This design was run with modified .lib files in place of the original ASAP7 PDK's. Gate delays, capacitances and power were changed (see the excerpt below), so these are not the results of the original ASAP7. The PDK's .lef, .gds and wire RC files are unchanged.

`config.mk`:
```
export PLATFORM = asap7
export DESIGN_NAME = branch_resolve_predict
export DESIGN_NICKNAME = d
export VERILOG_FILES = /design/src/rtl/branch_resolve_predict_pkg.sv /design/src/rtl/branch_resolve_predict_cond_eval.sv /design/src/rtl/branch_resolve_predict.sv
export SDC_FILE = /design/constraint.sdc
export NUM_CORES = 1
export LEC_CHECK = 0
export BC_NLDM_LIB_FILES = /design/modified/asap7sc7p5t_AO_RVT_FF_nldm_211120.lib /design/modified/asap7sc7p5t_INVBUF_RVT_FF_nldm_220122.lib /design/modified/asap7sc7p5t_OA_RVT_FF_nldm_211120.lib /design/modified/asap7sc7p5t_SIMPLE_RVT_FF_nldm_211120.lib /design/modified/asap7sc7p5t_SEQ_RVT_FF_nldm_220123.lib
export BUFFER_PORTS_ARGS = -buffer_cell BUFx2_ASAP7_75t_R
export CORE_MARGIN = 1.2
export CORE_UTILIZATION = 25
export CORNER = BC
export DETAILED_ROUTE_END_ITERATION = 6
export SYNTH_ARGS = -nofsm -noshare
export SYNTH_HDL_FRONTEND = slang
export SYNTH_SLANG_ARGS = --single-unit
```
`constraint.sdc`:
```
# times in ps, capacitances in fF
create_clock -name Clk -period 730 [get_ports Clk]
set_input_delay 146 -clock Clk [delete_from_list [all_inputs] [get_ports Clk]]
set_output_delay 146 -clock Clk [all_outputs]
set_load 5 [all_outputs]
```
`src/rtl/branch_resolve_predict_pkg.sv`:
```
// Shared definitions for the branch unit: condition-select encodings and FSM state codes.
package branch_resolve_predict_pkg;

    localparam logic [2:0] BR_BEQ       = 3'd0;
    localparam logic [2:0] BR_BNE       = 3'd1;
    localparam logic [2:0] BR_BGTZ      = 3'd2;
    localparam logic [2:0] BR_BLEZ      = 3'd3;
    localparam logic [2:0] BR_BLTZ_BGEZ = 3'd4;

    // RUN resolves normally; SQUASH covers the single wrong-path instruction after a redirect
    localparam logic [0:0] ST_RUN    = 1'b0;
    localparam logic [0:0] ST_SQUASH = 1'b1;

endpackage

```
`src/rtl/branch_resolve_predict_cond_eval.sv`:
```
// Combinational MIPS branch-condition evaluator: op/rt/zero/sign -> taken.
module branch_resolve_predict_cond_eval
    import branch_resolve_predict_pkg::*;
(
    input  logic [2:0] op,
    input  logic       rt,
    input  logic       zero,
    input  logic       sign_bit,
    output logic       taken
);

    always_comb begin
        taken = 1'b0;
        case (op)
            BR_BEQ:       taken = zero;
            BR_BNE:       taken = ~zero;
            BR_BGTZ:      taken = ~zero & ~sign_bit;
            BR_BLEZ:      taken = zero | sign_bit;
            BR_BLTZ_BGEZ: taken = rt ? (zero | ~sign_bit) : (~zero & sign_bit);
            default:      taken = 1'b0;
        endcase
    end

endmodule

```
`src/rtl/branch_resolve_predict.sv`:
```
// Branch unit with a PC-indexed saturating-counter predictor, EX-stage resolution and registered redirect.
// Optional statistics counters are built when BRANCH_STATS_EN is defined.
module branch_resolve_predict
    import branch_resolve_predict_pkg::*;
#(
    parameter int PC_WIDTH  = 32,
    parameter int BHT_DEPTH = 64,
    parameter int CNT_WIDTH = 2
`ifdef BRANCH_STATS_EN
    , parameter int STAT_WIDTH = 32
`endif
) (
    input  logic                Clk,
    input  logic                Rst_n,
    input  logic [PC_WIDTH-1:0] If_PC,
    output logic                Pred_Taken,
    input  logic                Ex_Valid,
    input  logic                Ex_Branch,
    input  logic [PC_WIDTH-1:0] Ex_PC,
    input  logic [2:0]          Ex_BranchLogicOp,
    input  logic                Ex_Rt,
    input  logic                Ex_Zero,
    input  logic                Ex_SignBit,
    input  logic                Ex_PredTaken,
    input  logic [PC_WIDTH-1:0] Ex_Target,
    input  logic [PC_WIDTH-1:0] Ex_PCPlus4,
    output logic                Branch_out,
    output logic                Mispredict,
    output logic [PC_WIDTH-1:0] Redirect_PC,
    output logic                Dbg_State
`ifdef BRANCH_STATS_EN
    , output logic [STAT_WIDTH-1:0] Stat_Branches
    , output logic [STAT_WIDTH-1:0] Stat_Mispredicts
`endif
);

    localparam int IDX_W = $clog2(BHT_DEPTH);
    localparam logic [CNT_WIDTH-1:0] CNT_INIT = {1'b0, {(CNT_WIDTH-1){1'b1}}};
    localparam logic [CNT_WIDTH-1:0] CNT_MAX  = {CNT_WIDTH{1'b1}};

    logic [CNT_WIDTH-1:0] bht [BHT_DEPTH];
    logic [0:0]           state;
    logic [IDX_W-1:0]     if_idx;
    logic [IDX_W-1:0]     ex_idx;
    logic                 cond_taken;
    logic                 live;
    logic                 mispred_d;
    logic                 unused_pc_bits;

    assign if_idx = If_PC[IDX_W+1:2];
    assign ex_idx = Ex_PC[IDX_W+1:2];
    assign unused_pc_bits = ^{If_PC[PC_WIDTH-1:IDX_W+2], If_PC[1:0],
                              Ex_PC[PC_WIDTH-1:IDX_W+2], Ex_PC[1:0]};

    branch_resolve_predict_cond_eval u_cond (
        .op       (Ex_BranchLogicOp),
        .rt       (Ex_Rt),
        .zero     (Ex_Zero),
        .sign_bit (Ex_SignBit),
        .taken    (cond_taken)
    );

    // Table read uses the pre-edge contents, so a same-cycle update is not forwarded to IF
    assign Pred_Taken = bht[if_idx][CNT_WIDTH-1];
    assign live       = Ex_Valid & Ex_Branch & (state == ST_RUN) & (Ex_BranchLogicOp <= BR_BLTZ_BGEZ);
    assign Branch_out = live & cond_taken;
    assign mispred_d  = live & (Branch_out != Ex_PredTaken);
    assign Dbg_State  = state[0];

    always_ff @(posedge Clk or negedge Rst_n) begin
        if (!Rst_n) begin
            state       <= ST_RUN;
            Mispredict  <= 1'b0;
            Redirect_PC <= '0;
            for (int i = 0; i < BHT_DEPTH; i++) bht[i] <= CNT_INIT;
        end else begin
            Mispredict <= mispred_d;
            if (mispred_d) Redirect_PC <= Branch_out ? Ex_Target : Ex_PCPlus4;
            if (state == ST_SQUASH) state <= ST_RUN;
            else if (mispred_d)    state <= ST_SQUASH;
            if (live) begin
                if (Branch_out) begin
                    if (bht[ex_idx] != CNT_MAX) bht[ex_idx] <= bht[ex_idx] + 1'b1;
                end else begin
                    if (bht[ex_idx] != '0) bht[ex_idx] <= bht[ex_idx] - 1'b1;
                end
            end
        end
    end

`ifdef BRANCH_STATS_EN
    always_ff @(posedge Clk or negedge Rst_n) begin
        if (!Rst_n) begin
            Stat_Branches    <= '0;
            Stat_Mispredicts <= '0;
        end else begin
            if (live && Stat_Branches != {STAT_WIDTH{1'b1}})
                Stat_Branches <= Stat_Branches + 1'b1;
            if (mispred_d && Stat_Mispredicts != {STAT_WIDTH{1'b1}})
                Stat_Mispredicts <= Stat_Mispredicts + 1'b1;
        end
    end
`endif

endmodule

```
`asap7_excerpts/config.mk`:
```
# From asap7/config.mk (excerpt)
# The design's config.mk overrides what is set with ?=.
export DONT_USE_CELLS          = *x1p*_ASAP7* *xp*_ASAP7*
export DONT_USE_CELLS          += SDF* ICG*
export PLACE_DENSITY ?= 0.60
export MIN_ROUTING_LAYER       ?= M2
export MIN_CLK_ROUTING_LAYER   ?= M4
export MAX_ROUTING_LAYER       ?= M7
```
`asap7_excerpts/tech.lef`:
```
# From asap7/lef/asap7_tech_1x_201209.lef (excerpt)
LAYER M2
  TYPE ROUTING ;
  DIRECTION HORIZONTAL ;
  WIDTH 0.018 ;
  PITCH 0.045 0.036 ;
END M2
LAYER M3
  TYPE ROUTING ;
  DIRECTION VERTICAL ;
  PITCH 0.036 ;
  WIDTH 0.018 ;
END M3
LAYER M4
  TYPE ROUTING ;
  DIRECTION HORIZONTAL ;
  PITCH 0.048 ;
  WIDTH 0.024 ;
END M4
LAYER M5
  TYPE ROUTING ;
  DIRECTION VERTICAL ;
  PITCH 0.048 ;
  WIDTH 0.024 ;
END M5
LAYER M6
  TYPE ROUTING ;
  DIRECTION HORIZONTAL ;
  PITCH 0.064 ;
  WIDTH 0.032 ;
END M6
LAYER M7
  TYPE ROUTING ;
  DIRECTION VERTICAL ;
  PITCH 0.064 ;
  WIDTH 0.032 ;
  TYPE ROUTING ;
  DIRECTION VERTICAL ;
END M7
# From asap7/lef/asap7sc7p5t_28_R_1x_220121a.lef (excerpt)
SITE asap7sc7p5t
  CLASS CORE ;
  SIZE 0.054 BY 0.270 ;
END asap7sc7p5t
```
`asap7_excerpts/setRC.tcl`:
```
# From asap7/setRC.tcl (excerpt)
# kohm/um and fF/um, for estimates until the routed wires are extracted.
set_layer_rc -layer M2 -resistance 4.62311E-02 -capacitance 1.84542E-01
set_layer_rc -layer M3 -resistance 3.63251E-02 -capacitance 1.53955E-01
set_layer_rc -layer M4 -resistance 2.03083E-02 -capacitance 1.89434E-01
set_layer_rc -layer M5 -resistance 1.93005E-02 -capacitance 1.71593E-01
set_layer_rc -layer M6 -resistance 1.18619E-02 -capacitance 1.76146E-01
set_layer_rc -layer M7 -resistance 1.25311E-02 -capacitance 1.47030E-01
set_wire_rc -signal -resistance 3.23151E-02 -capacitance 1.73323E-01
set_wire_rc -clock -resistance 5.13971E-02 -capacitance 1.44549E-01
```
`asap7_excerpts/modified/cells.lib`:
```
/* modified .lib: these are not the original PDK's values */
/* Excerpt of the modified library that the flow read. It holds, for a selection of cell families,
   the type with the most total area after synthesis of run 1. It also covers part of the worst
   setup path after synthesis of run 1. Delay tables are given for some arcs of that path, cut to
   the rows and columns near its slews and loads. Of an arc's conditions, only those that set its
   delay on the path are kept. Further tables are examples, with their first few index points only.
   Units and nominal conditions, the same in each file, are given once. Everything else is left out.
   */
/* /design/modified/asap7sc7p5t_AO_RVT_FF_nldm_211120.lib (modified) */
library (asap7sc7p5t_AO_RVT_FF_nldm_211120) {
  delay_model : table_lookup;
  capacitive_load_unit (1,ff);
  leakage_power_unit : "1pW";
  time_unit : "1ps";
  voltage_unit : "1V";
  nom_voltage : 0.77;
  lu_table_template (delay_template_7x7_x1) {
    variable_1 : input_net_transition;
    variable_2 : total_output_net_capacitance;
  }
  cell (AO31x2_ASAP7_75t_R) {
    area : 0.23328;
    pin (Y) {
      direction : output;
      function : "(A1 * A2 * A3) + (B)";
      timing () {
        related_pin : "B";
        timing_sense : positive_unate;
        timing_type : combinational;
        when : "(A1 * A2 * !A3)";
        cell_rise (delay_template_7x7_x1) {
          index_1 ("40, 80");
          index_2 ("1.44, 2.88");
          values ( \
            "49.2322, 54.6723", \
            "61.9916, 67.8028" \
          );
        }
      }
    }
    pin (A1) {
      direction : input;
      capacitance : 0.989288;
      rise_capacitance : 0.976192;
      fall_capacitance : 0.989288;
    }
    pin (A2) {
      direction : input;
      capacitance : 0.926136;
      rise_capacitance : 0.926136;
      fall_capacitance : 0.924824;
    }
    pin (A3) {
      direction : input;
      capacitance : 0.91808;
      rise_capacitance : 0.91808;
      fall_capacitance : 0.916824;
    }
    pin (B) {
      direction : input;
      capacitance : 0.796777;
      rise_capacitance : 0.796777;
      fall_capacitance : 0.796232;
    }
  }
  cell (AOI21x1_ASAP7_75t_R) {
    area : 0.11664;
    leakage_power () {
      value : 70.2896;
    }
    pin (Y) {
      direction : output;
      function : "(!A1 * !B) + (!A2 * !B)";
    }
    pin (A1) {
      direction : input;
      capacitance : 0.991832;
      rise_capacitance : 0.978624;
      fall_capacitance : 0.991832;
    }
    pin (A2) {
      direction : input;
      capacitance : 0.871816;
      rise_capacitance : 0.871072;
      fall_capacitance : 0.871816;
    }
    pin (B) {
      direction : input;
      capacitance : 0.993296;
      rise_capacitance : 0.993296;
      fall_capacitance : 0.991304;
    }
  }
}
/* /design/modified/asap7sc7p5t_INVBUF_RVT_FF_nldm_220122.lib (modified) */
library (asap7sc7p5t_INVBUF_RVT_FF_nldm_211120) {
  lu_table_template (delay_template_7x7_x1) {
    variable_1 : input_net_transition;
    variable_2 : total_output_net_capacitance;
  }
  cell (BUFx2_ASAP7_75t_R) {
    area : 0.0729;
    leakage_power () {
      value : 46.0987;
    }
    pin (Y) {
      direction : output;
      function : "A";
      timing () {
        related_pin : "A";
        timing_sense : positive_unate;
        timing_type : combinational;
        cell_fall (delay_template_7x7_x1) {
          index_1 ("5, 10, 20, 40");
          index_2 ("2.88, 5.76, 11.52");
          values ( \
            "27.4657, 34.181, 46.3989", \
            "30.3514, 37.0151, 49.2293", \
            "35.8677, 42.5362, 54.6762", \
            "44.4634, 51.3593, 63.6587" \
          );
        }
      }
    }
    pin (A) {
      direction : input;
      capacitance : 0.421241;
      rise_capacitance : 0.421241;
      fall_capacitance : 0.420995;
    }
  }
  cell (INVx1_ASAP7_75t_R) {
    area : 0.04374;
    leakage_power () {
      value : 32.6162;
    }
    pin (Y) {
      direction : output;
      function : "!A";
      timing () {
        related_pin : "A";
        timing_sense : negative_unate;
        timing_type : combinational;
        cell_rise (delay_template_7x7_x1) {
          index_1 ("10, 20, 40, 80");
          index_2 ("2.88, 5.76");
          values ( \
            "12.4623, 19.9859", \
            "15.9136, 23.4411", \
            "21.2263, 30.3025", \
            "28.5724, 40.7913" \
          );
        }
      }
    }
    pin (A) {
      direction : input;
      capacitance : 0.546973;
      rise_capacitance : 0.546942;
      fall_capacitance : 0.546973;
    }
  }
}
/* /design/modified/asap7sc7p5t_OA_RVT_FF_nldm_211120.lib (modified) */
library (asap7sc7p5t_OA_RVT_FF_nldm_211120) {
  lu_table_template (delay_template_7x7_x1) {
    variable_1 : input_net_transition;
    variable_2 : total_output_net_capacitance;
  }
  power_lut_template (power_template_7x7_x1) {
    variable_1 : input_transition_time;
    variable_2 : total_output_net_capacitance;
  }
  cell (OA211x2_ASAP7_75t_R) {
    area : 0.11664;
    leakage_power () {
      value : 104.376;
    }
    pin (Y) {
      direction : output;
      function : "(A1 * B * C) + (A2 * B * C)";
      internal_power () {
        related_pin : "C";
        when : "(!A1 * A2 * B)";
        rise_power (power_template_7x7_x1) {
          index_1 ("5, 10, 20");
          index_2 ("1.44, 2.88, 5.76");
          values ( \
            "0.152379, 0.156362, 0.162493", \
            "0.150966, 0.154814, 0.160998", \
            "0.149212, 0.152463, 0.154359" \
          );
        }
      }
    }
    pin (A1) {
      direction : input;
      capacitance : 0.411286;
      rise_capacitance : 0.407846;
      fall_capacitance : 0.411286;
    }
    pin (A2) {
      direction : input;
      capacitance : 0.433518;
      rise_capacitance : 0.433251;
      fall_capacitance : 0.433518;
    }
    pin (B) {
      direction : input;
      capacitance : 0.332133;
      rise_capacitance : 0.332133;
      fall_capacitance : 0.327021;
    }
    pin (C) {
      direction : input;
      capacitance : 0.339918;
      rise_capacitance : 0.339918;
      fall_capacitance : 0.333748;
    }
  }
  cell (OAI21x1_ASAP7_75t_R) {
    area : 0.11664;
    pin (Y) {
      direction : output;
      function : "(!A1 * !A2) + (!B)";
      timing () {
        related_pin : "B";
        timing_sense : negative_unate;
        timing_type : combinational;
        when : "(!A1 * A2)";
        cell_rise (delay_template_7x7_x1) {
          index_1 ("10, 20, 40");
          index_2 ("0.72, 1.44");
          values ( \
            "6.75132, 8.28067", \
            "8.78578, 10.866", \
            "11.5474, 14.3761" \
          );
        }
      }
    }
    pin (A1) {
      direction : input;
      capacitance : 0.9418;
      rise_capacitance : 0.9418;
      fall_capacitance : 0.930939;
    }
    pin (A2) {
      direction : input;
      capacitance : 0.819979;
      rise_capacitance : 0.818984;
      fall_capacitance : 0.819979;
    }
    pin (B) {
      direction : input;
      capacitance : 1.04796;
      rise_capacitance : 1.04749;
      fall_capacitance : 1.04796;
    }
  }
}
/* /design/modified/asap7sc7p5t_SIMPLE_RVT_FF_nldm_211120.lib (modified) */
library (asap7sc7p5t_SIMPLE_RVT_FF_nldm_250407) {
  lu_table_template (delay_template_7x7) {
    variable_1 : input_net_transition;
    variable_2 : total_output_net_capacitance;
  }
  power_lut_template (power_template_7x7) {
    variable_1 : input_transition_time;
    variable_2 : total_output_net_capacitance;
  }
  cell (AND3x1_ASAP7_75t_R) {
    area : 0.08748;
    cell_leakage_power : 37.3997;
    leakage_power () {
      value : 37.3997;
    }
    pin (Y) {
      direction : output;
      function : "(A * B * C)";
    }
    pin (A) {
      direction : input;
      capacitance : 0.659855;
      rise_capacitance : 0.658946;
      fall_capacitance : 0.659855;
    }
    pin (B) {
      direction : input;
      capacitance : 0.618571;
      rise_capacitance : 0.618571;
      fall_capacitance : 0.607289;
    }
    pin (C) {
      direction : input;
      capacitance : 0.651871;
      rise_capacitance : 0.651871;
      fall_capacitance : 0.639813;
    }
  }
  cell (AND4x1_ASAP7_75t_R) {
    area : 0.10206;
    pin (Y) {
      direction : output;
      function : "(A * B * C * D)";
      timing () {
        related_pin : "D";
        timing_sense : positive_unate;
        timing_type : combinational;
        cell_rise (delay_template_7x7) {
          index_1 ("5, 10, 20");
          index_2 ("0.72, 1.44");
          values ( \
            "36.8346, 41.7715", \
            "37.8553, 42.7876", \
            "39.6339, 44.5655" \
          );
        }
      }
    }
    pin (A) {
      direction : input;
      capacitance : 0.664166;
      rise_capacitance : 0.662952;
      fall_capacitance : 0.664166;
    }
    pin (B) {
      direction : input;
      capacitance : 0.619998;
      rise_capacitance : 0.619998;
      fall_capacitance : 0.609349;
    }
    pin (C) {
      direction : input;
      capacitance : 0.618232;
      rise_capacitance : 0.618232;
      fall_capacitance : 0.606638;
    }
    pin (D) {
      direction : input;
      capacitance : 0.636357;
      rise_capacitance : 0.636357;
      fall_capacitance : 0.624026;
    }
  }
  cell (NAND2x1_ASAP7_75t_R) {
    area : 0.08748;
    cell_leakage_power : 55.4973;
    leakage_power () {
      value : 55.4973;
    }
    pin (Y) {
      direction : output;
      function : "(!A) + (!B)";
      timing () {
        related_pin : "A";
        timing_sense : negative_unate;
        timing_type : combinational;
        cell_rise (delay_template_7x7) {
          index_1 ("5, 10");
          index_2 ("0.72, 1.44, 2.88");
          values ( \
            "9.07328, 11.4159, 15.9697", \
            "10.991, 13.3476, 17.9324" \
          );
        }
      }
      internal_power () {
        related_pin : "B";
        rise_power (power_template_7x7) {
          index_1 ("5, 10, 20");
          index_2 ("0.72, 1.44, 2.88");
          values ( \
            "0.284891, 0.311478, 0.335805", \
            "0.259838, 0.282905, 0.309735", \
            "0.25098, 0.26478, 0.283293" \
          );
        }
      }
    }
    pin (A) {
      direction : input;
      capacitance : 0.895553;
      rise_capacitance : 0.895553;
      fall_capacitance : 0.867607;
    }
    pin (B) {
      direction : input;
      capacitance : 0.896856;
      rise_capacitance : 0.89552;
      fall_capacitance : 0.896856;
    }
  }
  cell (NOR2x1_ASAP7_75t_R) {
    area : 0.08748;
    cell_leakage_power : 34.4047;
    leakage_power () {
      value : 34.4047;
    }
    pin (Y) {
      direction : output;
      function : "(!A * !B)";
      timing () {
        related_pin : "A";
        timing_sense : negative_unate;
        timing_type : combinational;
        cell_rise (delay_template_7x7) {
          index_1 ("5, 10");
          index_2 ("0.72, 1.44");
          values ( \
            "10.6399, 13.6022", \
            "12.551, 15.6079" \
          );
        }
      }
    }
    pin (A) {
      direction : input;
      capacitance : 0.926024;
      rise_capacitance : 0.894838;
      fall_capacitance : 0.926024;
    }
    pin (B) {
      direction : input;
      capacitance : 0.938561;
      rise_capacitance : 0.938561;
      fall_capacitance : 0.936895;
    }
  }
  cell (OR5x1_ASAP7_75t_R) {
    area : 0.11664;
    cell_leakage_power : 41.7462;
    leakage_power () {
      value : 41.7462;
    }
    pin (Y) {
      direction : output;
      function : "(A) + (B) + (C) + (D) + (E)";
      timing () {
        related_pin : "E";
        timing_sense : positive_unate;
        timing_type : combinational;
        cell_fall (delay_template_7x7) {
          index_1 ("10, 20, 40");
          index_2 ("0.72, 1.44");
          values ( \
            "42.3705, 46.5195", \
            "44.2758, 48.4281", \
            "47.3906, 51.5623" \
          );
        }
      }
    }
    pin (A) {
      direction : input;
      capacitance : 0.573013;
      rise_capacitance : 0.573013;
      fall_capacitance : 0.57109;
    }
    pin (B) {
      direction : input;
      capacitance : 0.527703;
      rise_capacitance : 0.516195;
      fall_capacitance : 0.527703;
    }
    pin (C) {
      direction : input;
      capacitance : 0.525679;
      rise_capacitance : 0.513612;
      fall_capacitance : 0.525679;
    }
    pin (D) {
      direction : input;
      capacitance : 0.526089;
      rise_capacitance : 0.513085;
      fall_capacitance : 0.526089;
    }
    pin (E) {
      direction : input;
      capacitance : 0.567265;
      rise_capacitance : 0.553434;
      fall_capacitance : 0.567265;
    }
  }
  cell (TIEHIx1_ASAP7_75t_R) {
    area : 0.04374;
    cell_leakage_power : 0.484314;
    leakage_power () {
      value : 0.484314;
    }
    pin (H) {
      direction : output;
      function : "1";
    }
  }
  cell (XNOR2x2_ASAP7_75t_R) {
    area : 0.16038;
    cell_leakage_power : 155.909;
    leakage_power () {
      value : 155.909;
    }
    pin (Y) {
      direction : output;
      function : "(A * B) + (!A * !B)";
      timing () {
        related_pin : "B";
        timing_sense : negative_unate;
        timing_type : combinational;
        when : "!A";
        cell_fall (delay_template_7x7) {
          index_1 ("20, 40");
          index_2 ("2.88, 5.76, 11.52");
          values ( \
            "51.4442, 58.6862, 71.265", \
            "55.8967, 63.0765, 75.6444" \
          );
        }
      }
    }
    pin (A) {
      direction : input;
      capacitance : 0.930726;
      rise_capacitance : 0.925214;
      fall_capacitance : 0.930726;
    }
    pin (B) {
      direction : input;
      capacitance : 0.872332;
      rise_capacitance : 0.872332;
      fall_capacitance : 0.789667;
    }
  }
}
/* /design/modified/asap7sc7p5t_SEQ_RVT_FF_nldm_220123.lib (modified) */
library (asap7sc7p5t_SEQ_RVT_FF_nldm_220123) {
  lu_table_template (delay_template_7x7) {
    variable_1 : input_net_transition;
    variable_2 : total_output_net_capacitance;
  }
  power_lut_template (passive_power_template_7x1) {
    variable_1 : input_transition_time;
  }
  cell (DFFASRHQNx1_ASAP7_75t_R) {
    area : 0.37908;
    leakage_power () {
      value : 123.936;
    }
    pin (QN) {
      direction : output;
      function : "IQN";
      timing () {
        related_pin : "CLK";
        timing_sense : non_unate;
        timing_type : rising_edge;
        cell_rise (delay_template_7x7) {
          index_1 ("5, 10");
          index_2 ("0.72, 1.44, 2.88");
          values ( \
            "64.2824, 70.4279, 80.5714", \
            "66.9187, 73.0817, 83.2301" \
          );
        }
      }
    }
    pin (CLK) {
      direction : input;
      capacitance : 0.382396;
      rise_capacitance : 0.382396;
      fall_capacitance : 0.382248;
      internal_power () {
        when : "(!D * !RESETN * !SETN * !QN)";
        rise_power (passive_power_template_7x1) {
          index_1 ("5, 10, 20");
          values ( \
            "0.3345, 0.32966, 0.324972" \
          );
        }
      }
    }
    pin (D) {
      direction : input;
      capacitance : 0.473806;
      rise_capacitance : 0.473806;
      fall_capacitance : 0.471588;
    }
    pin (RESETN) {
      direction : input;
      capacitance : 0.610211;
      rise_capacitance : 0.610211;
      fall_capacitance : 0.60823;
    }
    pin (SETN) {
      direction : input;
      capacitance : 0.88499;
      rise_capacitance : 0.883204;
      fall_capacitance : 0.88499;
    }
    ff (IQN,IQNN) {
      clear : "!SETN";
      clocked_on : "CLK";
      next_state : "!D";
      preset : "!RESETN";
    }
  }
}
```
(results with the modified .lib)
======== Word level (Yosys, flattened, before mapping) ========
Index checks and enable logic that the tools add are counted.
storage, ports and cells
  register bits after elaboration ......... 162
  output and inout bits ................... 36
  input port bits ......................... 139
  word-level logic and storage cells ...... 117
cells by class
  muxes and demuxes ....................... 18
  $add $sub $neg .......................... 2
  order comparisons ....................... 4
  reduce and logical (&&, ||, !) cells .... 5
  eq/ne operators ......................... 7
  bitwise logic cells ..................... 14
operators with widths
  operator                                                                count
  128-bit two-way mux                                                     3
  128-bit bitwise mux                                                     2
  32-bit two-way mux                                                      1
  2-bit binary-select mux with 6-bit select                               2
  7-bit >= comparator (second input constant)                             2
  6-bit NOT with 7-bit output                                             2
  2-bit demux with 6-bit select                                           1
  2-bit two-way mux                                                       5
  1-bit bitwise AND                                                       7
  7-bit by 1-bit < comparator with 1-bit output (second input constant)   1
  3-bit by 2-bit equality test with 1-bit output (second input constant)  2
  1-bit case mux with 5 select lines                                      1
  2-bit nonzero test                                                      2
  3-bit by 1-bit equality test with 1-bit output (second input constant)  1
  3-bit equality test (second input constant)                             1
  3-bit <= comparator (second input constant)                             1
  3-bit zero test                                                         1
  1-bit two-way mux                                                       3
  1-bit NOT                                                               3
  3-bit AND reduction                                                     1
  2-bit by 1-bit adder with 2-bit output (second input constant)          1
  2-bit by 1-bit != test with 1-bit output (second input constant)        1
  2-bit != test (second input constant)                                   1
  1-bit OR                                                                2
  3 further kinds                                                         3

======== Depth between registers and ports, before layout ========
Gate-level depths: netlist of run 1.
  depth in word-level cells ............... 9
  mapped depth ............................ 13
  depth with buffers taken out ............ 10

======== Modules after synthesis ========
A second synthesis of run 1 with hierarchy kept.
unflattened totals
  cell total of the unflattened synthesis .. 1230
  area total of the unflattened synthesis .. 156.910 µm²
modules (own cells, without submodules)
  module                            instances  area each (µm²)  cells each  seq. area each (µm²)
  branch_resolve_predict            1          155.160          1214        61.032
  branch_resolve_predict_cond_eval  1          1.750            16          0.000

======== Least setup slack after synthesis of run 1 ========
Ideal clock, no wire load.
  path kind ............................... input to register
  start point ............................. in Ex_PC[7]
  end point ............................... reg bht[19] (netlist bit)
  data arrival time ....................... 580.9 ps
  required time ........................... 702.6 ps
  stages .................................. 11
  setup time .............................. 27.4 ps
  path slack .............................. 121.7 ps
  buffers on the path ..................... 2
  cell sequence ........................... BUFx2 > INVx1 > OR3x1 > AO31x2 > AND4x1 > AND5x2 > XOR2x1 > XNOR2x2 > BUFx2 > OR5x1 > OAI21x1
on the way
  longest elaborated chain between the ends .. 8
  elaborated cells on any way between the ends .. 21
  classes of those cells .................. 2 x add/sub; 2 x order compare; 2 x eq/ne; 10 x mux; 1 x bitwise; 4 x reduce/logical
RTL lines
  element                                                                              RTL line                                                    RTL
  from (decl)                                                                          branch_resolve_predict.sv:19                                input logic [PC_WIDTH-1:0] Ex_PC,
  6-bit NOT with 7-bit output (implied by the code) *                                  branch_resolve_predict.sv:83, branch_resolve_predict.sv:85
  2-bit binary-select mux with 6-bit select, or another cell as far along              branch_resolve_predict.sv:83, branch_resolve_predict.sv:85
  2-bit two-way mux (implied by the code) / 1-bit logical AND (equally long branches)  branch_resolve_predict.sv:83, branch_resolve_predict.sv:85
  2-bit two-way mux (implied by the code)                                              branch_resolve_predict.sv:83, branch_resolve_predict.sv:85
  2-bit by 1-bit subtractor with 2-bit output, or another cell as far along            branch_resolve_predict.sv:85                                if (bht[ex_idx] != '0) bht[ex_idx] <= bht[ex_idx] - 1'b1;
  128-bit bitwise mux, on equally long branches                                        branch_resolve_predict.sv:85, branch_resolve_predict.sv:83
  128-bit two-way mux, on equally long branches                                        branch_resolve_predict.sv:85, branch_resolve_predict.sv:83
  128-bit two-way mux                                                                  branch_resolve_predict.sv:82                                if (Branch_out) begin
  to (decl)                                                                            branch_resolve_predict.sv:41                                logic [CNT_WIDTH-1:0] bht [BHT_DEPTH];
Every way passes the cells marked *; elsewhere a longest branch is shown, timed or not. The select of a mux whose other input is x is not followed.
A chain may end at the register's enable or synchronous reset.

======== Worst setup path in the final report of run 1 ========
  start point ............................. in Ex_PC[4]
  end point ............................... reg bht[77] (netlist bit)
The elaborated chain is that of the path after synthesis.

======== Use of the excerpt's cells after synthesis of run 1 ========
cells by type
  cell                           count  area (µm²)
  DFFASRHQNx1                    161    61.032
  OA211x2                        83     9.681
  NAND2x1                        109    9.535
  AOI21x1                        72     8.398
  OR5x1                          68     7.932
  INVx1                          156    6.823
  BUFx2                          93     6.780
  OAI21x1                        48     5.599
  AND3x1                         49     4.287
  AND4x1                         28     2.858
  NOR2x1                         11     0.962
  AO31x2                         4      0.933
  XNOR2x2                        3      0.481
  TIEHIx1                        1      0.044
  types not in the excerpt (26)  271    28.314
  all cells                      1157   153.659

======== Slew, load and delay along the worst setup path after synthesis of run 1 ========
Ideal clock, no wire load.
launch
  path kind ............................... input to register
  arrival at the input port ............... 146.0 ps
arc by arc
  cell     arc     edge in and out  input transition (ps)  fanout  load (fF)  arc delay (ps)
  BUFx2    A to Y  fall to fall     0.0                    9       5.97       31.8
  INVx1    A to Y  fall to rise     31.3                   6       3.89       21.8
  OR3x1    C to Y  rise to rise     29.3                   9       4.92       36.3
  AO31x2   B to Y  rise to rise     41.1                   1       0.64       46.5
  AND4x1   D to Y  rise to rise     15.9                   1       1.04       41.1
  AND5x2   E to Y  rise to rise     21.1                   3       3.20       58.2
  XOR2x1   B to Y  rise to rise     29.8                   2       1.74       35.6
  XNOR2x2  B to Y  rise to fall     35.7                   8       4.14       58.1
  BUFx2    A to Y  fall to fall     26.4                   10      7.44       48.9
  OR5x1    E to Y  fall to fall     38.1                   1       1.05       49.0
  OAI21x1  B to Y  fall to rise     17.5                   1       0.47       7.6
end of the path
  data arrival time ....................... 580.9 ps
  required time ........................... 702.6 ps
  path slack .............................. 121.7 ps

(results with the modified .lib)
==> results.md, run 1 <==
* Setup_tns at 0 ps
* Clock Power Share at between 30% and 40%
* CP arrival at approximately 700 ps
* Worst Path Max Fanout at 25
* Drt via density at a little under 8
* Pin count of the biggest net entering global routing at 74
* Max Fclk at roughly 1600 MHz
* Setup violations, final at 0
* Hold Slack at 38.9 ps
* Critical path startpoint category: primary input
* Hold Crit Class: primary input to async pin
* Aggregate global-route resource usage at slightly above 7%
* Internal at 0.698 mW
* Synth warnings at 1
* Max clock buf depth at 2
* Register-to-Register Path Depth at 10
* Crit share post-route at approximately 87%
* GR Overflow Total at 0
* Final HPWL DP at ~3100 um
* RSZ-0062 raised after global routing: no
* Tmin final at ~640 ps
* Post-synthesis sequential area ratio at 39.7%
* Nets@finish at around 1600
* Layout area overhead at 18.1%
* Via count at approximately 13000
* Leakage at 74.5 nW
* Synth Register Bits at between 150 and 200
* Root Buffer: BUFx8
* Maximum vdd drop at 1.92 mV
* Synth cell types at 40
* Synth Instances at about 1200
* Post-CTS Hold Buffers at 0
* Drt drc at 0
* Reg2reg setup slack at around 170 ps
* Clock latency on the worst-skew pair at around 100 ps
* 1st-iter DRT viols at roughly 310
* Slew HR at around a fifth
* # Max-Cap Violations at 0
* Routability cong. at just under 0.6
* PostCTS Resize Cnt at 0
* Post-Syn Area at ~150 sq um
* # IOs at 175
* CP max-delay cell: XNOR2x2
* Power share of the sequential group at between 30% and 40%
* PD cells at between 5000 and 6000 mW/mm^2
* Skew final at between 8 and 9 ps
* Sinks on Clock Net at approximately 160
* Post-Route WL at roughly 4400 um
* ANT cells at 0
* Status: completed
* Port bufs at 122
* First-pass GRT wire length at between 6000 and 7000 um
* Vias in the first global route at between 10000 and 15000
* Fraction of layout cells with a size suffix above 1 at roughly 30%
* Critical Path, Cell by Cell: BUFx2, BUFx3, AND3x1, AO32x1, OR4x1, NAND2x1, AND5x2, XOR2x1, XNOR2x2, BUFx3, OR5x1, OAI21x1
* Slowest cell delay on critical path at approximately 90 ps
* WL/cell at ~2.7 um
* Category of the most critical setup path: primary input to flop
* Drt first pass iters at 4
* DP Area at approximately 170 sq um
* Worst R2R End: bht[77]$_DFFE_PN0P_
* Max Slew Vio Count at 0
* Worst-margin pin slew at 254 ps
* Most used cell, CP: BUFx3
* Die Span Y at approximately 27 um
* # rows at 91
* TritonCTS Buffers at 17
* Fin area at approximately 180 sq um
* Switch share at 32.4%
* Worst Setup SP: Ex_PC[4]
* FF-to-FF Start: bht[49]$_DFFE_PN0P_
* Critical path depth at 12
* Initial core utilization at about 25%
* Horiz. Die Dim at between 20 and 30 um
* Crit-path leading delay family: simple AND/OR/NAND/NOR gates
* Endpoints failing hold at 0
* Post-CTS Setup Bufs at 0
* Avg Inst Size Synth at 0.133 sq um
* Core Footprint at 608 sq um
* CTS tree: done
* Buffers and inverters on the worst path at 3
* Routed Antenna Nets at 0
* WP data required at around 800 ps
* Psw at between 0.3 and 0.4 mW
* H-tree depth at 4
* Critical path endpoint category: flop
* Die Footprint at 739 sq um
* Comb pwr share at about 26%
* CTS clk-pin slew, worst paths at around 17 ps
[logic make-up after synthesis]
logic type             Yosys count  synth area share, %
AO/OA/AOI/OAI                  332                 25.0
XOR/XNOR                         4                0.427
buffers and inverters          269                 10.2
flip-flops                     161                 39.7
other                            1               0.0285
AND/OR/NAND/NOR                390                 24.7
[power by group through the flow]
stage | Clock (mW) | Sequential (mW) | Combinational (mW)
2_1_floorplan | 0 | 0.368 | 0.190
3_3_place_gp | 0 | 0.374 | 0.262
3_5_place_dp | 0 | 0.374 | 0.263
4_1_cts | 0.406 | 0.366 | 0.264
5_1_grt | 0.418 | 0.368 | 0.277
6_report | 0.401 | 0.366 | 0.266
[cell type report]
cell class                 instances  area [sq um]
sequential                       161          61.0
clock inverter                     9          1.06
timing repair buffer             190          15.6
fill                            2620           426
multi-input combinational        726          77.2
clock buffer                      23          7.29
tie                              161          7.04
inverter                         157          6.88
tap                              182          5.31
[registers in the layout, indices dropped and copies added, names as in the netlist]
signal       cells
bht            128
Redirect_PC     32
Mispredict       1
[Yosys cell counts (all sizes together)]
library cell | count | area (sq um)
XNOR2 | 3 | 0.481
AO33 | 1 | 0.146
AND5 | 23 | 2.86
OR3 | 48 | 4.21
AOI21 | 72 | 8.40
AND2 | 23 | 2.01
OA222 | 1 | 0.175
OR2 | 7 | 0.612
INV | 157 | 6.88
OAI22 | 6 | 0.875
OA22 | 15 | 2.19
AO21 | 36 | 3.15
AO221 | 2 | 0.292
OA21 | 51 | 5.21
AO32 | 5 | 0.583
AO22 | 3 | 0.394
DFFASRHQN | 161 | 61.0
NOR2 | 13 | 1.25
OA211 | 83 | 9.68
BUF | 112 | 8.73
AO31 | 4 | 0.933
AND3 | 50 | 4.39
OAI21 | 48 | 5.60
XOR2 | 1 | 0.175
AOI22 | 5 | 0.729
OR5 | 68 | 7.93
NAND2 | 110 | 9.68
OR4 | 18 | 1.84
AND4 | 28 | 2.86
NAND3 | 2 | 0.321
TIEHI | 1 | 0.0437
[stage by stage]
| stage | instances | setup WS, ps | util, % | total power [mW] |
|---|---|---|---|---|
| floorplan | 1317 | 122 | - | 0.558 |
| global placement | 1577 | 7.98 | 28.5 | 0.636 |
| detailed placement | 1577 | 5.36 | 28.5 | 0.637 |
| CTS | 1609 | 98.3 | 29.9 | 1.04 |
| global route | 1609 | 84.6 | 29.9 | 1.06 |
| finish | 1609 | 94.8 | 29.9 | 1.03 |
[how the worst max path moves through the flow]
stage | endpoint
final | bht[77]$_DFFE_PN0P_
after detailed placement | bht[77]$_DFFE_PN0P_
after CTS | Pred_Taken
after floorplan | bht[19]$_DFFE_PN0P_
after global routing | Pred_Taken
after global placement | bht[75]$_DFFE_PN0P_
[placed cells by master, fill, tap and decap left out, types with 4 or more instances in the layout]
master       count
AND2x2          23
AND3x1          49
AND4x1          28
AND5x1          22
AO21x1          36
AO31x2           4
AO32x1           5
AOI21x1         72
AOI22x1          5
BUFx16f         16
BUFx2          121
BUFx24           4
BUFx3           55
BUFx6f          13
DFFASRHQNx1    161
INVx1          156
NAND2x1        106
NAND2x2          4
NOR2x1          11
OA211x2         83
OA21x2          51
OA22x2          15
OAI21x1         48
OAI22x1          6
OR2x2            7
OR3x1           47
OR4x1           18
OR5x1           68
TIEHIx1        161
[per-layer routing]
layer  vias to the layer above  wire, um  global-route usage (%)
M3                        1010      2110                    14.0
M5                           2        79                    1.26
M7                           -         0                       0
M1                        4496         -                       -
M2                        7179      1620                    16.2
M6                           0         0                       0
M4                          70       583                    3.33
(Power assumes the default switching activity.)
==> inputs of run 2 (changes only) <==
- REMOVE_ABC_BUFFERS: not set -> 1
(results with the modified .lib)
==> results.md, run 2 (synthesis results as in run 1) <==
* Status: completed
* WP data required at 584 ps (-216 ps)
* Routability cong. at 0.600 (+0.99%)
* Largest register FFs at 128 (unchanged)
* # IOs at 175 (unchanged)
* Post-Route WL at 4550 um (+3.4%)
* Horiz. Die Dim at 27.2 um (unchanged)
* Pin count of the biggest net entering global routing at 71 (-4.1%)
* Most flops, register: bht
* DP Worst Slack at 15.1 ps (+9.75 ps)
* Crit share post-route at 88.3% (+1.3 points)
* Hold Slack at 41.8 ps (+2.90 ps)
* RSZ-0062 raised after global routing: no
* CP arrival at 499 ps (-206 ps)
* # rows at 91 (unchanged)
* Root Buffer: BUFx8
* Drt first pass iters at 4 (unchanged)
* Aggregate global-route resource usage at 7.38% (+0.25 points)
* DP Area at 172 sq um (-0.72%)
* Critical path startpoint category: primary input
* Area taken by multi-input logic gates at 77.2 sq um (unchanged)
* TritonCTS Buffers at 17 (unchanged)
* Post-CTS Setup Bufs at 0 (unchanged)
* CTS clk-pin slew, worst paths at 17 ps (about the same)
* Maximum vdd drop at 2.08 mV (+8.3%)
* GR Overflow Total at 0 (unchanged)
* # Max-Cap Violations at 0 (unchanged)
* Max Slew Vio Count at 0 (unchanged)
* Core Footprint at 608 sq um (unchanged)
* First-pass GRT wire length at 6660 um (+1.8%)
* Max Fclk at 1550 MHz (-1.5%)
* Tmin final at 645 ps (+9.63 ps)
* Clock latency on the worst-skew pair at 103 ps (about the same)
* Layout area overhead at 17.0%
* ANT cells at 0 (unchanged)
* M4 WL at 701 um (+20%)
* Routed Antenna Nets at 0 (unchanged)
* Vias in the first global route at 11211 (-0.66%)
* Top flop regs: bht x128, Redirect_PC x32, Mispredict x1
* Die Footprint at 739 sq um (unchanged)
* Setup slack after layout at 85.1 ps (-9.63 ps)
* Register-to-Register Path Depth at 11 (+1)
* Reg2reg setup slack at 190 ps (+22 ps)
* Category of the most critical setup path: primary input to primary output
* Via count at 12806 (+0.38%)
* Drt via density at 8.02 (+1.2%)
* Leakage at 73.5 nW (-1.3%)
* Sinks on Clock Net at 161 (unchanged)
* Post-CTS Hold Buffers at 0 (unchanged)
* Fin area at 180 sq um (-0.91%)
* Max clock buf depth at 2 (unchanged)
* H-tree depth at 4 (unchanged)
* Fillers at 2706 (+3.3%)
* WL/cell at 2.85 um (+4.3%)
* Skew final at 8.82 ps (+0.657 ps)
* Most frequent cells in the layout: DFFASRHQNx1, TIEHIx1, INVx1
* 1st-iter DRT viols at 343 (+9.6%)
* Slew HR at 20.6% (-0.021 points)
* Port bufs at 122 (unchanged)
* Sequential Area at 61.0 sq um (unchanged)
* Routed wire length on M3 at 2110 um (about the same)
* Drt drc at 0 (unchanged)
* PD cells at 5660 mW/mm^2 (-0.52%)
* FF-to-FF Start: bht[14]$_DFFE_PN1P_
* Critical path endpoint category: primary output
* Nets@finish at 1540 (-0.84%)
* Final HPWL DP at 3110 um (-0.18%)
* CTS tree: done
* Wire length on M2 at 1640 um (+1.3%)
* Worst Path Max Fanout at 23 (-8.0%)
* Hold Crit Class: primary input to async pin
* Worst R2R End: bht[127]$_DFFE_PN0P_
* Endpoints failing hold at 0 (unchanged)
* Worst-margin pin slew at 254 ps (+0.0660 ps)
* Setup violations, final at 0 (unchanged)
* Die Span Y at 27.2 um (unchanged)
* Initial core utilization at 25.3% (unchanged)
* PostCTS Resize Cnt at 0 (unchanged)
* Fraction of layout cells with a size suffix above 1 at 28.9% (-0.65 points)
[run 2: changes by cell type in the layout (fill, tap and decap cells not counted)]
cell,before,now
BUFx3,55,44
INVx4,0,3
BUFx6f,13,11
INVx6,2,0
BUFx24,4,3
CKINVDCx5p33,0,1
CKINVDCx6p67,1,0
INVx2,2,1
INVx5,2,3
[run 2: through the flow]
step	utilization, %	TNS [ps]	total power, mW	instances
3_3_place_gp	28.3	0	0.635	1564
3_5_place_dp	28.3	0	0.636	1564
2_1_floorplan	-	-3351	0.534	1205
6_report	29.6	0	1.02	1596
4_1_cts	29.6	0	1.02	1596
5_1_grt	29.6	0	1.05	1596
[run 2: worst max path at each step]
stage | startpoint | end | slack [ps] | cells after the start
after global routing | If_PC[3] | Pred_Taken | 75 | 9
after detailed placement | Ex_PC[2] | bht[97]$_DFFE_PN0P_ | 15 | 13
after global placement | Ex_PC[2] | bht[97]$_DFFE_PN0P_ | 19 | 13
after floorplan | Ex_SignBit | Redirect_PC[0]$_DFFE_PN0P_ | -94 | 10
final | If_PC[3] | Pred_Taken | 85 | 9
after CTS | If_PC[3] | Pred_Taken | 84 | 9
[run 2: layout make-up]
type                       count  share of cell area (%)
sequential                   161                    33.9
clock inverter                10                   0.616
tie                          161                    3.92
inverter                     157                    3.83
tap                          182                    2.95
clock buffer                  22                    3.81
multi-input combinational    726                    42.9
timing repair buffer         177                    8.00
[run 2: worst max-delay path, cell delays in order]
cell     delay [ps]
BUFx2            61
BUFx3            69
OA211x2          35
AO21x1           32
OA211x2          28
AO21x1           37
OA21x2           25
AO21x1           25
BUFx2            36
[run 2: power by group]
group | switching, mW | total [mW] | internal (mW) | leakage (nW)
registers | 0.0310 | 0.366 | 0.335 | 12.6
logic | 0.176 | 0.265 | 0.0897 | 56.6
clock network | 0.131 | 0.386 | 0.256 | 4.35
[run 2: routing by layer]
metal,up-vias,track usage (%),share of wire (%)
M3,1133,13.9,46
M1,4472,-,-
M2,7103,17.0,36
M5,0,1.70,2.0
M4,98,3.63,15
M7,-,0,0
M6,0,0,0
==> inputs of run 3 (changes only) <==
- RECOVER_POWER: not set -> 50
(results with the modified .lib)
==> results.md, run 3 (synthesis results as in run 1) <==
* Die Span Y at 27.2 um (unchanged)
* Fraction of layout cells with a size suffix above 1 at 28.8% (-0.071 points)
* Critical path startpoint category: primary input
* DP Area at 172 sq um (unchanged)
* Critical Path, Cell by Cell: BUFx2, BUFx3, OA211x2, AO21x1, OA211x2, AO21x1, OA21x2, AO21x1, BUFx2
* CP max-delay cell: BUFx3
* Slowest cell delay on critical path at 69 ps (about the same)
* ANT cells at 0 (unchanged)
* WP data required at 584 ps (about the same)
* Max Fclk at 1550 MHz (unchanged)
* Max clock buf depth at 2 (unchanged)
* Hold Slack at 60.3 ps (+18.6 ps)
* CTS tree: done
* Post-CTS Setup Bufs at 0 (unchanged)
* Pin count of the biggest net entering global routing at 71 (unchanged)
* Routed Antenna Nets at 0 (unchanged)
* CTS clk-pin slew, worst paths at 17 ps (about the same)
* GR Overflow Total at 0 (unchanged)
* Max Slew Vio Count at 71 (+71)
* Power consumption at 1.02 mW (about the same)
* Via count at 12798 (-0.062%)
* PD cells at 5670 mW/mm^2 (+0.15%)
* Fin area at 180 sq um (-0.11%)
* Register-to-Register Path Depth at 11 (unchanged)
* Initial core utilization at 25.3% (unchanged)
* Status: complete, but fails checks
* Most frequent cells in the layout: DFFASRHQNx1, TIEHIx1, INVx1
* Nets@finish at 1540 (unchanged)
* CP arrival at 499 ps (about the same)
* 1st-iter DRT viols at 343 (unchanged)
* Die Footprint at 739 sq um (unchanged)
* Sinks on Clock Net at 161 (unchanged)
* Critical path endpoint category: primary output
* Category of the most critical setup path: primary input to primary output
* Crit share post-route at 88.3% (unchanged)
* Setup_tns at 0 ps (unchanged)
* Most used cell, CP: AO21x1
* Horiz. Die Dim at 27.2 um (unchanged)
* Drt via density at 8.02 (about the same)
* Endpoints failing hold at 0 (unchanged)
* Hold Crit Class: flop to flop
* Post-Route WL at 4550 um (about the same)
* Worst Setup SP: If_PC[3]
* Slew HR at -28.5% (-49 points)
* TritonCTS Buffers at 17 (unchanged)
* Worst R2R End: bht[127]$_DFFE_PN0P_
* Drt drc at 0 (unchanged)
* # Max-Cap Violations at 0 (unchanged)
* Core Footprint at 608 sq um (unchanged)
* Port bufs at 122 (unchanged)
* Drt first pass iters at 4 (unchanged)
* Routability cong. at 0.600 (unchanged)
* Post-CTS Hold Buffers at 0 (unchanged)
* Leakage at 73.4 nW (-0.22%)
* Largest register FFs at 128 (unchanged)
* Clock latency on the worst-skew pair at 103 ps (about the same)
* Vias in the first global route at 11211 (unchanged)
* Final HPWL DP at 3110 um (unchanged)
* Maximum vdd drop at 2.08 mV (about the same)
* Hold_sp: bht[117]$_DFFE_PN0P_
* H-tree depth at 4 (unchanged)
* RSZ-0062 raised after global routing: no
* Most flops, register: bht
* Worst-margin pin slew at 411 ps (+157 ps)
* Layout area overhead at 16.9%
* # IOs at 175 (unchanged)
* Skew final at 8.82 ps (-0.000820 ps)
* FF-to-FF Start: bht[14]$_DFFE_PN1P_
* PostCTS Resize Cnt at 0 (unchanged)
* Worst Path Max Fanout at 23 (unchanged)
* Top flop regs: bht x128, Redirect_PC x32, Mispredict x1
* First-pass GRT wire length at 6660 um (unchanged)
* # rows at 91 (unchanged)
* Reg2reg setup slack at 190 ps (about the same)
* CP endpoint: Pred_Taken
* WL/cell at 2.85 um (about the same)
* Root Buffer: BUFx8
* Setup violations, final at 0 (unchanged)
* Aggregate global-route resource usage at 7.38% (unchanged)
* Tmin final at 645 ps (unchanged)
* Failing checks: slew limit
==> run 3: metal layers <==
layer	GRT usage, %	wire length (um)	vias up
M6	0	0	0
M3	13.9	2110	1133
M4	3.63	701	98
M1	-	-	4472
M5	1.70	91	0
M2	17.0	1640	7095
M7	0	0	-
==> run 3: how the worst min path moves through the flow <==
| stage | end | cells past startpoint |
|---|---|---|
| after global routing | bht[17]$_DFFE_PN0P_ | 1 |
| final | bht[117]$_DFFE_PN0P_ | 1 |
| after global placement | bht[101]$_DFFE_PN0P_ | 1 |
| after detailed placement | bht[117]$_DFFE_PN0P_ | 1 |
| after CTS | Mispredict$_DFF_PN0_ | 1 |
| after floorplan | bht[17]$_DFFE_PN0P_ | 1 |
==> run 3: metrics by stage <==
step	setup slack [ps]	utilization, %	cells
3_3_place_gp	18.5	28.3	1564
4_1_cts	83.6	29.6	1596
5_1_grt	74.9	29.6	1596
6_report	85.1	29.6	1596
2_1_floorplan	-94.4	-	1205
3_5_place_dp	15.1	28.3	1564
==> run 3: critical path, delay by kind of cell <==
kind	cells	cell delay [ps]
AO/OA/AOI/OAI	6	182
buffers and inverters	3	166
==> run 3: layout make-up <==
class / count / area [sq um]
multi-input combinational: 726 / 77.1
tie: 161 / 7.04
tap: 182 / 5.31
timing repair buffer: 177 / 14.2
inverter: 157 / 6.88
clock inverter: 10 / 1.11
sequential: 161 / 61.0
clock buffer: 22 / 6.85
fill: 2710 / 428
==> run 3: power breakdown <==
part / total (mW) / switching [mW] / leakage [nW] / internal (mW)
logic: 0.265 / 0.176 / 56.4 / 0.0892
registers: 0.367 / 0.0310 / 12.6 / 0.336
clock network: 0.386 / 0.131 / 4.35 / 0.256
